--- config.mk ---
export PLATFORM = ihp-sg13g2
export DESIGN_NAME = sgd_rd_req_gen_flat
export DESIGN_NICKNAME = d
export VERILOG_FILES = /design/src/rtl/sgd_rd_req_gen_pkg.sv /design/src/rtl/sgd_rd_req_gen_if.sv /design/src/rtl/sgd_rd_req_gen_credit.sv /design/src/rtl/sgd_rd_req_gen.sv /design/src/flat_wrapper.sv
export SDC_FILE = /design/constraint.sdc
export NUM_CORES = 2
export LEC_CHECK = 0
export BUFFER_PORTS_ARGS = -buffer_cell sg13g2_buf_4
export CAP_MARGIN = 20
export CORE_MARGIN = 17
export CORE_UTILIZATION = 55
export CTS_CLUSTER_DIAMETER = 120
export DETAILED_ROUTE_END_ITERATION = 8
export PLACE_DENSITY = 0.73
export SLEW_MARGIN = 40
export SYNTH_ARGS = -nofsm -noshare
export SYNTH_HDL_FRONTEND = slang
export SYNTH_SLANG_ARGS = --single-unit
--- constraint.sdc ---
create_clock -name clk -period 26.9 [get_ports clk]
set_input_delay 4.035 -clock clk [delete_from_list [all_inputs] [get_ports clk]]
set_output_delay 4.035 -clock clk [all_outputs]
set_load 0.05 [all_outputs]
--- src/rtl/sgd_rd_req_gen_pkg.sv ---
`default_nettype none
// ============================================================================
// Module   : sgd_rd_req_gen_pkg
// Purpose  : Shared constants, read-tag values and FSM state encoding for
//            the SGD read-request issuer.
// Contents : MEM_RD_A_TAG / MEM_RD_B_TAG  ARID values for A and B reads
//            LINE_BYTES                   bytes per line / R beat
//            AXI_SIZE_64B, AXI_BURST_INCR fixed AR attributes
//            rd_req_state_e               request FSM states
//            min3()                       unsigned three-way minimum
// Revision : 1.0 - initial release
// ============================================================================
package sgd_rd_req_gen_pkg;

  localparam logic [4:0] MEM_RD_A_TAG   = 5'd1;
  localparam logic [4:0] MEM_RD_B_TAG   = 5'd2;
  localparam int         LINE_BYTES     = 64;
  localparam logic [2:0] AXI_SIZE_64B   = 3'b110;
  localparam logic [1:0] AXI_BURST_INCR = 2'b01;

  typedef enum logic [2:0] {
    ST_IDLE      = 3'd0,
    ST_REQ_B     = 3'd1,
    ST_REQ_A     = 3'd2,
    ST_EPOCH_END = 3'd3,
    ST_DRAIN     = 3'd4
  } rd_req_state_e;

  function automatic logic [31:0] min3(input logic [31:0] a,
                                       input logic [31:0] b,
                                       input logic [31:0] c);
    logic [31:0] m;
    m = (a < b) ? a : b;
    return (m < c) ? m : c;
  endfunction

endpackage
`default_nettype wire

--- src/rtl/sgd_rd_req_gen_if.sv ---
`default_nettype none
// ============================================================================
// Module   : sgd_rd_req_gen_if
// Purpose  : AXI read-address channel plus the R-channel handshake pair that
//            the issuer watches to return credit.
// Ports    : master - drives AR payload/valid, observes ARREADY, RVALID, RREADY
//            slave  - the memory side (and R consumer)
// Revision : 1.0 - initial release
// ============================================================================
interface sgd_rd_req_gen_if #(
  parameter int ADDR_WIDTH = 64,
  parameter int ID_WIDTH   = 5
) ();

  logic                  m_axi_ARVALID;
  logic                  m_axi_ARREADY;
  logic [ADDR_WIDTH-1:0] m_axi_ARADDR;
  logic [7:0]            m_axi_ARLEN;
  logic [ID_WIDTH-1:0]   m_axi_ARID;
  logic [2:0]            m_axi_ARSIZE;
  logic [1:0]            m_axi_ARBURST;
  logic                  m_axi_RVALID;
  logic                  m_axi_RREADY;

  modport master (
    output m_axi_ARVALID, m_axi_ARADDR, m_axi_ARLEN, m_axi_ARID,
           m_axi_ARSIZE, m_axi_ARBURST,
    input  m_axi_ARREADY, m_axi_RVALID, m_axi_RREADY
  );

  modport slave (
    input  m_axi_ARVALID, m_axi_ARADDR, m_axi_ARLEN, m_axi_ARID,
           m_axi_ARSIZE, m_axi_ARBURST,
    output m_axi_ARREADY, m_axi_RVALID, m_axi_RREADY
  );

endinterface
`default_nettype wire

--- src/rtl/sgd_rd_req_gen_credit.sv ---
`default_nettype none
// ============================================================================
// Module   : sgd_rd_req_gen_credit
// Purpose  : Up/down counter of requested-but-unreturned R beats.
// Ports    : clk, rst         clock, asynchronous active-high reset
//            inc_en, inc_len  add inc_len beats (AR handshake)
//            dec_en           remove one beat (R handshake)
//            req_len          candidate burst length for the room check
//            credit           current outstanding beat count
//            room             credit + req_len fits within MAX_OUTSTANDING
// Revision : 1.0 - initial release
// ============================================================================
module sgd_rd_req_gen_credit #(
  parameter int MAX_OUTSTANDING = 64
) (
  input  wire logic        clk,
  input  wire logic        rst,
  input  wire logic        inc_en,
  input  wire logic [31:0] inc_len,
  input  wire logic        dec_en,
  input  wire logic [31:0] req_len,
  output logic      [31:0] credit,
  output logic             room
);

  logic [31:0] credit_q;
  logic [31:0] credit_d;

  always_comb begin
    credit_d = credit_q;
    if (inc_en) begin
      credit_d = credit_d + inc_len;
    end
    if (dec_en) begin
      credit_d = credit_d - 32'd1;
    end
  end

  always_ff @(posedge clk or posedge rst) begin
    if (rst) begin
      credit_q <= '0;
    end else begin
      // An R beat with nothing outstanding means the memory side is broken.
      assert (!(dec_en && (credit_q == 32'd0)));
      credit_q <= credit_d;
    end
  end

  // 33-bit compare so a large req_len cannot wrap into a false "fits".
  assign room   = ({1'b0, credit_q} + {1'b0, req_len}) <= 33'(MAX_OUTSTANDING);
  assign credit = credit_q;

endmodule
`default_nettype wire

--- src/rtl/sgd_rd_req_gen.sv ---
`default_nettype none
// ============================================================================
// Module   : sgd_rd_req_gen
// Purpose  : Issues AXI AR bursts for the SGD engine. Each epoch walks the B
//            (label) region and A (feature) region interleaved: one B line,
//            then that line's A lines, with A bursts split at 4 KB pages and
//            issue throttled by an outstanding-beat credit counter.
// Ports    : clk, rst                 clock, asynchronous active-high reset
//            started                  start pulse (IDLE only)
//            addr_a, addr_b           region bases, line aligned
//            num_b_lines              B lines per epoch
//            a_lines_per_b            A lines following each B line
//            num_epochs               epochs to run
//            m_axi                    AR channel + observed R handshake
//            done                     run complete, held until next start
//            state_counters_rd_req    cycles stalled with ARVALID & ~ARREADY
// Revision : 1.0 - initial release
// ============================================================================
module sgd_rd_req_gen
  import sgd_rd_req_gen_pkg::*;
#(
  parameter int DATA_WIDTH      = 512,
  parameter int ID_WIDTH        = 5,
  parameter int ADDR_WIDTH      = 64,
  parameter int MAX_BURST       = 16,
  parameter int MAX_OUTSTANDING = 64
) (
  input  wire logic                  clk,
  input  wire logic                  rst,
  input  wire logic                  started,
  input  wire logic [ADDR_WIDTH-1:0] addr_a,
  input  wire logic [ADDR_WIDTH-1:0] addr_b,
  input  wire logic [31:0]           num_b_lines,
  input  wire logic [31:0]           a_lines_per_b,
  input  wire logic [31:0]           num_epochs,
  sgd_rd_req_gen_if.master           m_axi,
  output logic                       done,
  output logic [31:0]                state_counters_rd_req
);

  localparam int BEAT_BYTES     = DATA_WIDTH / 8;
  localparam int LINE_SHIFT     = $clog2(BEAT_BYTES);
  localparam int LINES_PER_PAGE = 4096 / BEAT_BYTES;

  rd_req_state_e state_q, state_d;
  logic [ADDR_WIDTH-1:0] cfg_addr_a_q, cfg_addr_a_d;
  logic [ADDR_WIDTH-1:0] cfg_addr_b_q, cfg_addr_b_d;
  logic [31:0]           cfg_num_b_q, cfg_num_b_d;
  logic [31:0]           cfg_a_per_b_q, cfg_a_per_b_d;
  logic [31:0]           cfg_epochs_q, cfg_epochs_d;
  logic [ADDR_WIDTH-1:0] ptr_a_q, ptr_a_d;
  logic [ADDR_WIDTH-1:0] ptr_b_q, ptr_b_d;
  logic [31:0]           a_left_q, a_left_d;
  logic [31:0]           b_cnt_q, b_cnt_d;
  logic [31:0]           epoch_q, epoch_d;
  logic                  arvalid_q, arvalid_d;
  logic [ADDR_WIDTH-1:0] araddr_q, araddr_d;
  logic [7:0]            arlen_q, arlen_d;
  logic [ID_WIDTH-1:0]   arid_q, arid_d;
  logic                  done_q, done_d;
  logic [31:0]           stall_q, stall_d;

  logic [31:0] page_room;
  logic [31:0] a_len;
  logic [31:0] req_len;
  logic [31:0] burst_len;
  logic        hs;
  logic        r_beat;
  logic [31:0] credit;
  logic        room;

  // Lines left before the next 4 KB boundary; always in 1..LINES_PER_PAGE.
  assign page_room = 32'(LINES_PER_PAGE) - 32'(ptr_a_q[11:LINE_SHIFT]);
  assign a_len     = min3(a_left_q, 32'(MAX_BURST), page_room);
  assign req_len   = (state_q == ST_REQ_B) ? 32'd1 : a_len;
  assign burst_len = {24'd0, arlen_q} + 32'd1;
  assign hs        = arvalid_q & m_axi.m_axi_ARREADY;
  assign r_beat    = m_axi.m_axi_RVALID & m_axi.m_axi_RREADY;

  sgd_rd_req_gen_credit #(
    .MAX_OUTSTANDING (MAX_OUTSTANDING)
  ) u_credit (
    .clk     (clk),
    .rst     (rst),
    .inc_en  (hs),
    .inc_len (burst_len),
    .dec_en  (r_beat),
    .req_len (req_len),
    .credit  (credit),
    .room    (room)
  );

  always_comb begin
    state_d       = state_q;
    cfg_addr_a_d  = cfg_addr_a_q;
    cfg_addr_b_d  = cfg_addr_b_q;
    cfg_num_b_d   = cfg_num_b_q;
    cfg_a_per_b_d = cfg_a_per_b_q;
    cfg_epochs_d  = cfg_epochs_q;
    ptr_a_d       = ptr_a_q;
    ptr_b_d       = ptr_b_q;
    a_left_d      = a_left_q;
    b_cnt_d       = b_cnt_q;
    epoch_d       = epoch_q;
    arvalid_d     = arvalid_q;
    araddr_d      = araddr_q;
    arlen_d       = arlen_q;
    arid_d        = arid_q;
    done_d        = done_q;
    stall_d       = stall_q;

    if (arvalid_q && !m_axi.m_axi_ARREADY) begin
      stall_d = stall_q + 32'd1;
    end

    // Request slots: a new request is only loaded while ARVALID is low, so
    // a presented payload stays frozen until its handshake.
    case (state_q)
      ST_IDLE: begin
        if (started) begin
          cfg_addr_a_d  = addr_a;
          cfg_addr_b_d  = addr_b;
          cfg_num_b_d   = num_b_lines;
          cfg_a_per_b_d = a_lines_per_b;
          cfg_epochs_d  = num_epochs;
          ptr_a_d       = addr_a;
          ptr_b_d       = addr_b;
          b_cnt_d       = '0;
          epoch_d       = '0;
          done_d        = 1'b0;
          state_d       = ST_REQ_B;
        end
      end

      ST_REQ_B: begin
        if (arvalid_q) begin
          if (m_axi.m_axi_ARREADY) begin
            arvalid_d = 1'b0;
            ptr_b_d   = ptr_b_q + ADDR_WIDTH'(BEAT_BYTES);
            a_left_d  = cfg_a_per_b_q;
            b_cnt_d   = b_cnt_q + 32'd1;
            state_d   = ST_REQ_A;
          end
        end else if (room) begin
          arvalid_d = 1'b1;
          araddr_d  = ptr_b_q;
          arlen_d   = 8'd0;
          arid_d    = ID_WIDTH'(MEM_RD_B_TAG);
        end
      end

      ST_REQ_A: begin
        if (arvalid_q) begin
          if (m_axi.m_axi_ARREADY) begin
            arvalid_d = 1'b0;
            ptr_a_d   = ptr_a_q + (ADDR_WIDTH'(burst_len) << LINE_SHIFT);
            a_left_d  = a_left_q - burst_len;
            if (a_left_d == 32'd0) begin
              state_d = (b_cnt_q < cfg_num_b_q) ? ST_REQ_B : ST_EPOCH_END;
            end
          end
        end else if (room) begin
          arvalid_d = 1'b1;
          araddr_d  = ptr_a_q;
          arlen_d   = 8'(a_len - 32'd1);
          arid_d    = ID_WIDTH'(MEM_RD_A_TAG);
        end
      end

      ST_EPOCH_END: begin
        epoch_d = epoch_q + 32'd1;
        if (epoch_d < cfg_epochs_q) begin
          ptr_a_d = cfg_addr_a_q;
          ptr_b_d = cfg_addr_b_q;
          b_cnt_d = '0;
          state_d = ST_REQ_B;
        end else begin
          state_d = ST_DRAIN;
        end
      end

      ST_DRAIN: begin
        if (credit == 32'd0) begin
          done_d  = 1'b1;
          state_d = ST_IDLE;
        end
      end

      default: begin
        state_d = ST_IDLE;
      end
    endcase
  end

  always_ff @(posedge clk or posedge rst) begin
    if (rst) begin
      state_q       <= ST_IDLE;
      cfg_addr_a_q  <= '0;
      cfg_addr_b_q  <= '0;
      cfg_num_b_q   <= '0;
      cfg_a_per_b_q <= '0;
      cfg_epochs_q  <= '0;
      ptr_a_q       <= '0;
      ptr_b_q       <= '0;
      a_left_q      <= '0;
      b_cnt_q       <= '0;
      epoch_q       <= '0;
      arvalid_q     <= 1'b0;
      araddr_q      <= '0;
      arlen_q       <= '0;
      arid_q        <= '0;
      done_q        <= 1'b0;
      stall_q       <= '0;
    end else begin
      state_q       <= state_d;
      cfg_addr_a_q  <= cfg_addr_a_d;
      cfg_addr_b_q  <= cfg_addr_b_d;
      cfg_num_b_q   <= cfg_num_b_d;
      cfg_a_per_b_q <= cfg_a_per_b_d;
      cfg_epochs_q  <= cfg_epochs_d;
      ptr_a_q       <= ptr_a_d;
      ptr_b_q       <= ptr_b_d;
      a_left_q      <= a_left_d;
      b_cnt_q       <= b_cnt_d;
      epoch_q       <= epoch_d;
      arvalid_q     <= arvalid_d;
      araddr_q      <= araddr_d;
      arlen_q       <= arlen_d;
      arid_q        <= arid_d;
      done_q        <= done_d;
      stall_q       <= stall_d;
    end
  end

  assign m_axi.m_axi_ARVALID = arvalid_q;
  assign m_axi.m_axi_ARADDR  = araddr_q;
  assign m_axi.m_axi_ARLEN   = arlen_q;
  assign m_axi.m_axi_ARID    = arid_q;
  assign m_axi.m_axi_ARSIZE  = AXI_SIZE_64B;
  assign m_axi.m_axi_ARBURST = AXI_BURST_INCR;
  assign done                  = done_q;
  assign state_counters_rd_req = stall_q;

endmodule
`default_nettype wire

--- src/flat_wrapper.sv ---
// flat-port wrapper written by rule: the top's interface ports become plain ports
module sgd_rd_req_gen_flat import sgd_rd_req_gen_pkg::*;
#(
  parameter int DATA_WIDTH      = 512,
  parameter int ID_WIDTH        = 5,
  parameter int ADDR_WIDTH      = 64,
  parameter int MAX_BURST       = 16,
  parameter int MAX_OUTSTANDING = 64
)
  (clk, rst, started, addr_a, addr_b, num_b_lines, a_lines_per_b, num_epochs, done, state_counters_rd_req, m_axi_m_axi_ARVALID, m_axi_m_axi_ARADDR, m_axi_m_axi_ARLEN, m_axi_m_axi_ARID, m_axi_m_axi_ARSIZE, m_axi_m_axi_ARBURST, m_axi_m_axi_ARREADY, m_axi_m_axi_RVALID, m_axi_m_axi_RREADY);
  sgd_rd_req_gen_if #(.ADDR_WIDTH(ADDR_WIDTH), .ID_WIDTH(ID_WIDTH)) m_axi_i ();
  input  wire logic clk;
  input  wire logic rst;
  input  wire logic started;
  input  wire logic [ADDR_WIDTH-1:0] addr_a;
  input  wire logic [ADDR_WIDTH-1:0] addr_b;
  input  wire logic [31:0] num_b_lines;
  input  wire logic [31:0] a_lines_per_b;
  input  wire logic [31:0] num_epochs;
  output logic done;
  output logic [31:0] state_counters_rd_req;
  output wire logic [$bits(m_axi_i.m_axi_ARVALID)-1:0] m_axi_m_axi_ARVALID;
  output wire logic [$bits(m_axi_i.m_axi_ARADDR)-1:0] m_axi_m_axi_ARADDR;
  output wire logic [$bits(m_axi_i.m_axi_ARLEN)-1:0] m_axi_m_axi_ARLEN;
  output wire logic [$bits(m_axi_i.m_axi_ARID)-1:0] m_axi_m_axi_ARID;
  output wire logic [$bits(m_axi_i.m_axi_ARSIZE)-1:0] m_axi_m_axi_ARSIZE;
  output wire logic [$bits(m_axi_i.m_axi_ARBURST)-1:0] m_axi_m_axi_ARBURST;
  input wire logic [$bits(m_axi_i.m_axi_ARREADY)-1:0] m_axi_m_axi_ARREADY;
  input wire logic [$bits(m_axi_i.m_axi_RVALID)-1:0] m_axi_m_axi_RVALID;
  input wire logic [$bits(m_axi_i.m_axi_RREADY)-1:0] m_axi_m_axi_RREADY;
  assign m_axi_m_axi_ARVALID = m_axi_i.m_axi_ARVALID;
  assign m_axi_m_axi_ARADDR = m_axi_i.m_axi_ARADDR;
  assign m_axi_m_axi_ARLEN = m_axi_i.m_axi_ARLEN;
  assign m_axi_m_axi_ARID = m_axi_i.m_axi_ARID;
  assign m_axi_m_axi_ARSIZE = m_axi_i.m_axi_ARSIZE;
  assign m_axi_m_axi_ARBURST = m_axi_i.m_axi_ARBURST;
  assign m_axi_i.m_axi_ARREADY = m_axi_m_axi_ARREADY;
  assign m_axi_i.m_axi_RVALID = m_axi_m_axi_RVALID;
  assign m_axi_i.m_axi_RREADY = m_axi_m_axi_RREADY;
  sgd_rd_req_gen #(.DATA_WIDTH(DATA_WIDTH), .ID_WIDTH(ID_WIDTH), .ADDR_WIDTH(ADDR_WIDTH), .MAX_BURST(MAX_BURST), .MAX_OUTSTANDING(MAX_OUTSTANDING)) u_core (.clk(clk), .rst(rst), .started(started), .addr_a(addr_a), .addr_b(addr_b), .num_b_lines(num_b_lines), .a_lines_per_b(a_lines_per_b), .num_epochs(num_epochs), .m_axi(m_axi_i), .done(done), .state_counters_rd_req(state_counters_rd_req));
endmodule
==> results.md <==
- Slowest-stage cell, CP: nor2_1
- # setup viols final: 0
- ANT nets after route: 0
- CTS Root Cell: buf_16
- Worst r2r src: u_core.a_left_q[24]
- Tapcells: 0
- Die X: 374 µm
- WS Path Type: input pin to register
- Post-route setup TNS: 0 ns
- Drt initial violations: 1,723
- Ys Warns: 1
- I/O Buffers: 337
- Via count: 29,100
- Worst Reg-to-Reg Cells: 21
- Post-synthesis sequential area ratio: 45.3%
- Post-CTS Setup Bufs: 0
- Tmin final: 6.47 ns
- Final WL: 137 mm
- # IOs: 346
- # diodes: 0
- Post-synthesis xor/xnor area fraction: 3.74%
- FF+latch count, synth: 588
- Mapped Avg Cell Area: 16.1 µm²
- Relative slew slack: 60.7%
- Area grow syn2layout: 11.8%
- Post-route cell area: 71,100 µm²
- CP Buf/Inv Count: 1
- Most frequent cells in the layout: 588 x dfrbpq_1, 395 x o21ai_1, 386 x buf_1, 366 x mux2_1, 337 x buf_4
- Worst Hold Endpoint: u_core.state_counters_rd_req[31]
- Die area: 140,000 µm²
- Nets: 4,478
- Outcome: finished with violations
- Starting Density: 55.7%
- CTS tree: done
- Compound-cell area share of the yosys netlist: 13.7%
- First-pass GRT wire length: 208 mm
- Die Y: 374 µm
- Unique masters post-synth: 39
- Violated checks: max-fanout violations
- Residual DRC: 0
- Main combinational cell family by area after synthesis: simple AND/OR/NAND/NOR gates
- Mapped Cells: 3,958
- WL Metal2: 66.9 mm
- CP most frequent cell: nand3_1
- Data arrival, critical path: 6.69 ns
- Skew-Pair Late Insertion Delay: 0.34 ns
- Clk sink count: 588
- Post-synthesis mux area share: 10.4%
- Startpoint type of the worst setup path: input pin
- Worst Tran Pin Value: 0.986 ns
- Total CTS buffers: 91
- Clock Pin Slew Worst Setup and Hold Paths: 0.02 ns
- Fin crit share: 24.1%
- PwrDens: 35.0 nW/µm²
- FF-to-FF End: u_core.m_axi.m_axi_ARADDR[36]
- Largest buffer count on any clock path: 3
- Initial antenna violation count: 0
- Average wire per cell in the routed design: 32.2 µm
- Post-DP HPWL: 109 mm
- Worst path max stage delay: 0.33 ns
- Final count of hold timing violations: 0
- CP required: 27.12 ns
- CP Max Fanout: 7
- Hold depth: 1
- RSZ-0062 raised after global routing: false
- Hold-fix buffer count after cts: 0
- Leak pwr: 3180 nW
- Power Total: 0.00249 W
- Final slew viol count: 0
- Via/cell ratio: 6.85
- Post-CTS sizing: 0
- Crit path max-delay family: simple AND/OR/NAND/NOR gates
- Cell Rows: 89
- Grt ovf: 0
- Highest Signal Layer: Metal5
- Routed wl Metal4: 6.03 mm
- CTS H-Tree Depth: 4
- Max_cap viols: 0
- FMAX: 155 MHz
- Drt first pass iters: 5
- Largest net degree at the start of global routing: 17
- Core area: 114,000 µm²
- Final Wtd Congestion: 0.546
- Vias in the first global route: 29,400
- Element type at the critical path end: register
- Hold Startpoint: u_core.state_counters_rd_req[31]
- DR WL Metal3: 64.1 mm
- Worst-path cell chain: buf_4 > nor2b_1 > and3_2 > nand4_1 > nor2_1 > nand4_1 > nor2_1 > nand3_1 > nor2_2 > and4_1 > nand3_1 > nor2_2 > and4_1 > nand3_1 > xnor2_1
- DP Area: 66,700 µm²
- Final Skew: 0.0116 ns
- Worst min path class: register to register
- Cell Area, Synth: 63,600 µm²
- Flop-to-flop setup slack: 21.97 ns
- Simple-gate share of the synthesized area: 18.3%
- Share of post-route cells with drive strength above 1: 10.8%
- Max-fanout violation count: 1
- GRT Total Usage: 12.5%
- Commonest non-fill, non-tap cell in the layout: dfrbpq_1
- Peak VDD IR: 0.860 mV
-- sequential cells by signal, indices dropped and copies added, names as in the netlist, 2 cells and up --
register	cells
u_core.state_counters_rd_req	32
u_core.cfg_a_per_b_q	32
u_core.cfg_num_b_q	32
u_core.cfg_addr_b_q	64
u_core.ptr_a_q	64
u_core.m_axi.m_axi_ARLEN	5
u_core.cfg_epochs_q	32
u_core.state_q	3
u_core.u_credit.credit	32
u_core.cfg_addr_a_q	64
u_core.a_left_q	32
u_core.ptr_b_q	64
u_core.m_axi.m_axi_ARADDR	64
u_core.epoch_q	32
u_core.b_cnt_q	32
u_core.m_axi.m_axi_ARID	2
-- cells by family after synthesis --
logic type / Yosys count
multiplexers: 366
other: 2
AND/OR/NAND/NOR: 1312
XOR/XNOR: 164
buffers and inverters: 670
flip-flops: 588
AO/OA/AOI/OAI: 856
-- layer usage --
metal   vias up  global-route usage (%)
Metal4       10                   0.366
Metal2    13600                    29.1
Metal3      831                    21.2
Metal1    14700                       -
Metal5        -                       0
-- power by group --
group          internal, W  total (W)  switching (W)
logic             0.000175   0.000417       0.000241
clock network     0.000524   0.000793       0.000267
registers          0.00124    0.00128      0.0000440
total              0.00194    0.00249       0.000552
-- per-stage QoR --
| stage | setup slack (ns) | util, % | instances | hold WS (ns) |
|---|---|---|---|---|
| floorplan | 12.79 | - | 3964 | 0.263 |
| global placement | 20.19 | 58.4 | 4155 | 0.273 |
| detailed placement | 20.08 | 58.4 | 4155 | 0.275 |
| CTS | 20.48 | 62.2 | 4253 | 0.282 |
| global route | 20.20 | 62.2 | 4253 | 0.304 |
| finish | 20.43 | 62.2 | 4253 | 0.278 |
-- cell type report --
class	instances	area, µm²
Tie cell	8	58.1
Timing Repair Buffer	723	7690
Inverter	138	757
Clock inverter	1	10.9
Fill cell	5677	43200
Multi-Input combinational cell	2698	29400
Sequential cell	588	28800
Clock buffer	97	4400
-- synthesized netlist by cell type (all sizes together) --
master | n | area share [%]
xor2 | 47 | 1.1
a21o | 92 | 1.8
tielo | 1 | 0.011
nand2b | 69 | 0.98
o21ai | 395 | 5.6
a22oi | 80 | 1.4
nand4 | 69 | 1.2
nor2 | 231 | 2.6
nand3 | 169 | 2.4
nand2 | 309 | 3.5
inv | 138 | 1.2
a221oi | 84 | 1.9
nor2b | 39 | 0.56
nor3 | 162 | 2.3
or3 | 14 | 0.28
tiehi | 1 | 0.011
buf | 532 | 7.3
and3 | 45 | 0.90
dfrbpq | 588 | 45
or4 | 7 | 0.16
xnor2 | 117 | 2.7
a21oi | 205 | 2.9
nand3b | 14 | 0.28
and2 | 76 | 1.1
and4 | 31 | 0.71
mux2 | 366 | 10
or2 | 24 | 0.34
nor4 | 53 | 0.94
-- worst reg2reg max path, stage delays in order, from the launching register on --
cell and delay (ns):
dfrbpq_1 0.23, nor4_1 0.26, nand4_1 0.29, or3_1 0.27, a21oi_1 0.10, a221oi_1 0.11, buf_1 0.18, mux2_1 0.20
a22oi_1 0.13, a21o_1 0.18, buf_1 0.15, a21oi_2 0.13, buf_1 0.15, nand3_1 0.09, a221oi_1 0.15, nand4_1 0.49
nand3b_1 0.60, buf_1 0.28, buf_1 0.23, buf_1 0.22, buf_1 0.21, mux2_1 0.17
-- how the worst max path moves through the flow --
stage                                                   to           startpoint  depth (start not counted)  slack, ns
after global routing      u_core.state_counters_rd_req[31]  m_axi_m_axi_ARREADY                         15      20.20
after CTS                 u_core.state_counters_rd_req[31]  m_axi_m_axi_ARREADY                         15      20.48
after floorplan                         u_core.a_left_q[0]                  rst                          1      12.79
after detailed placement  u_core.state_counters_rd_req[31]  m_axi_m_axi_ARREADY                         15      20.08
final                     u_core.state_counters_rd_req[31]  m_axi_m_axi_ARREADY                         15      20.43
after global placement    u_core.state_counters_rd_req[31]  m_axi_m_axi_ARREADY                         15      20.19
Power figures use the tool's default switching activity.
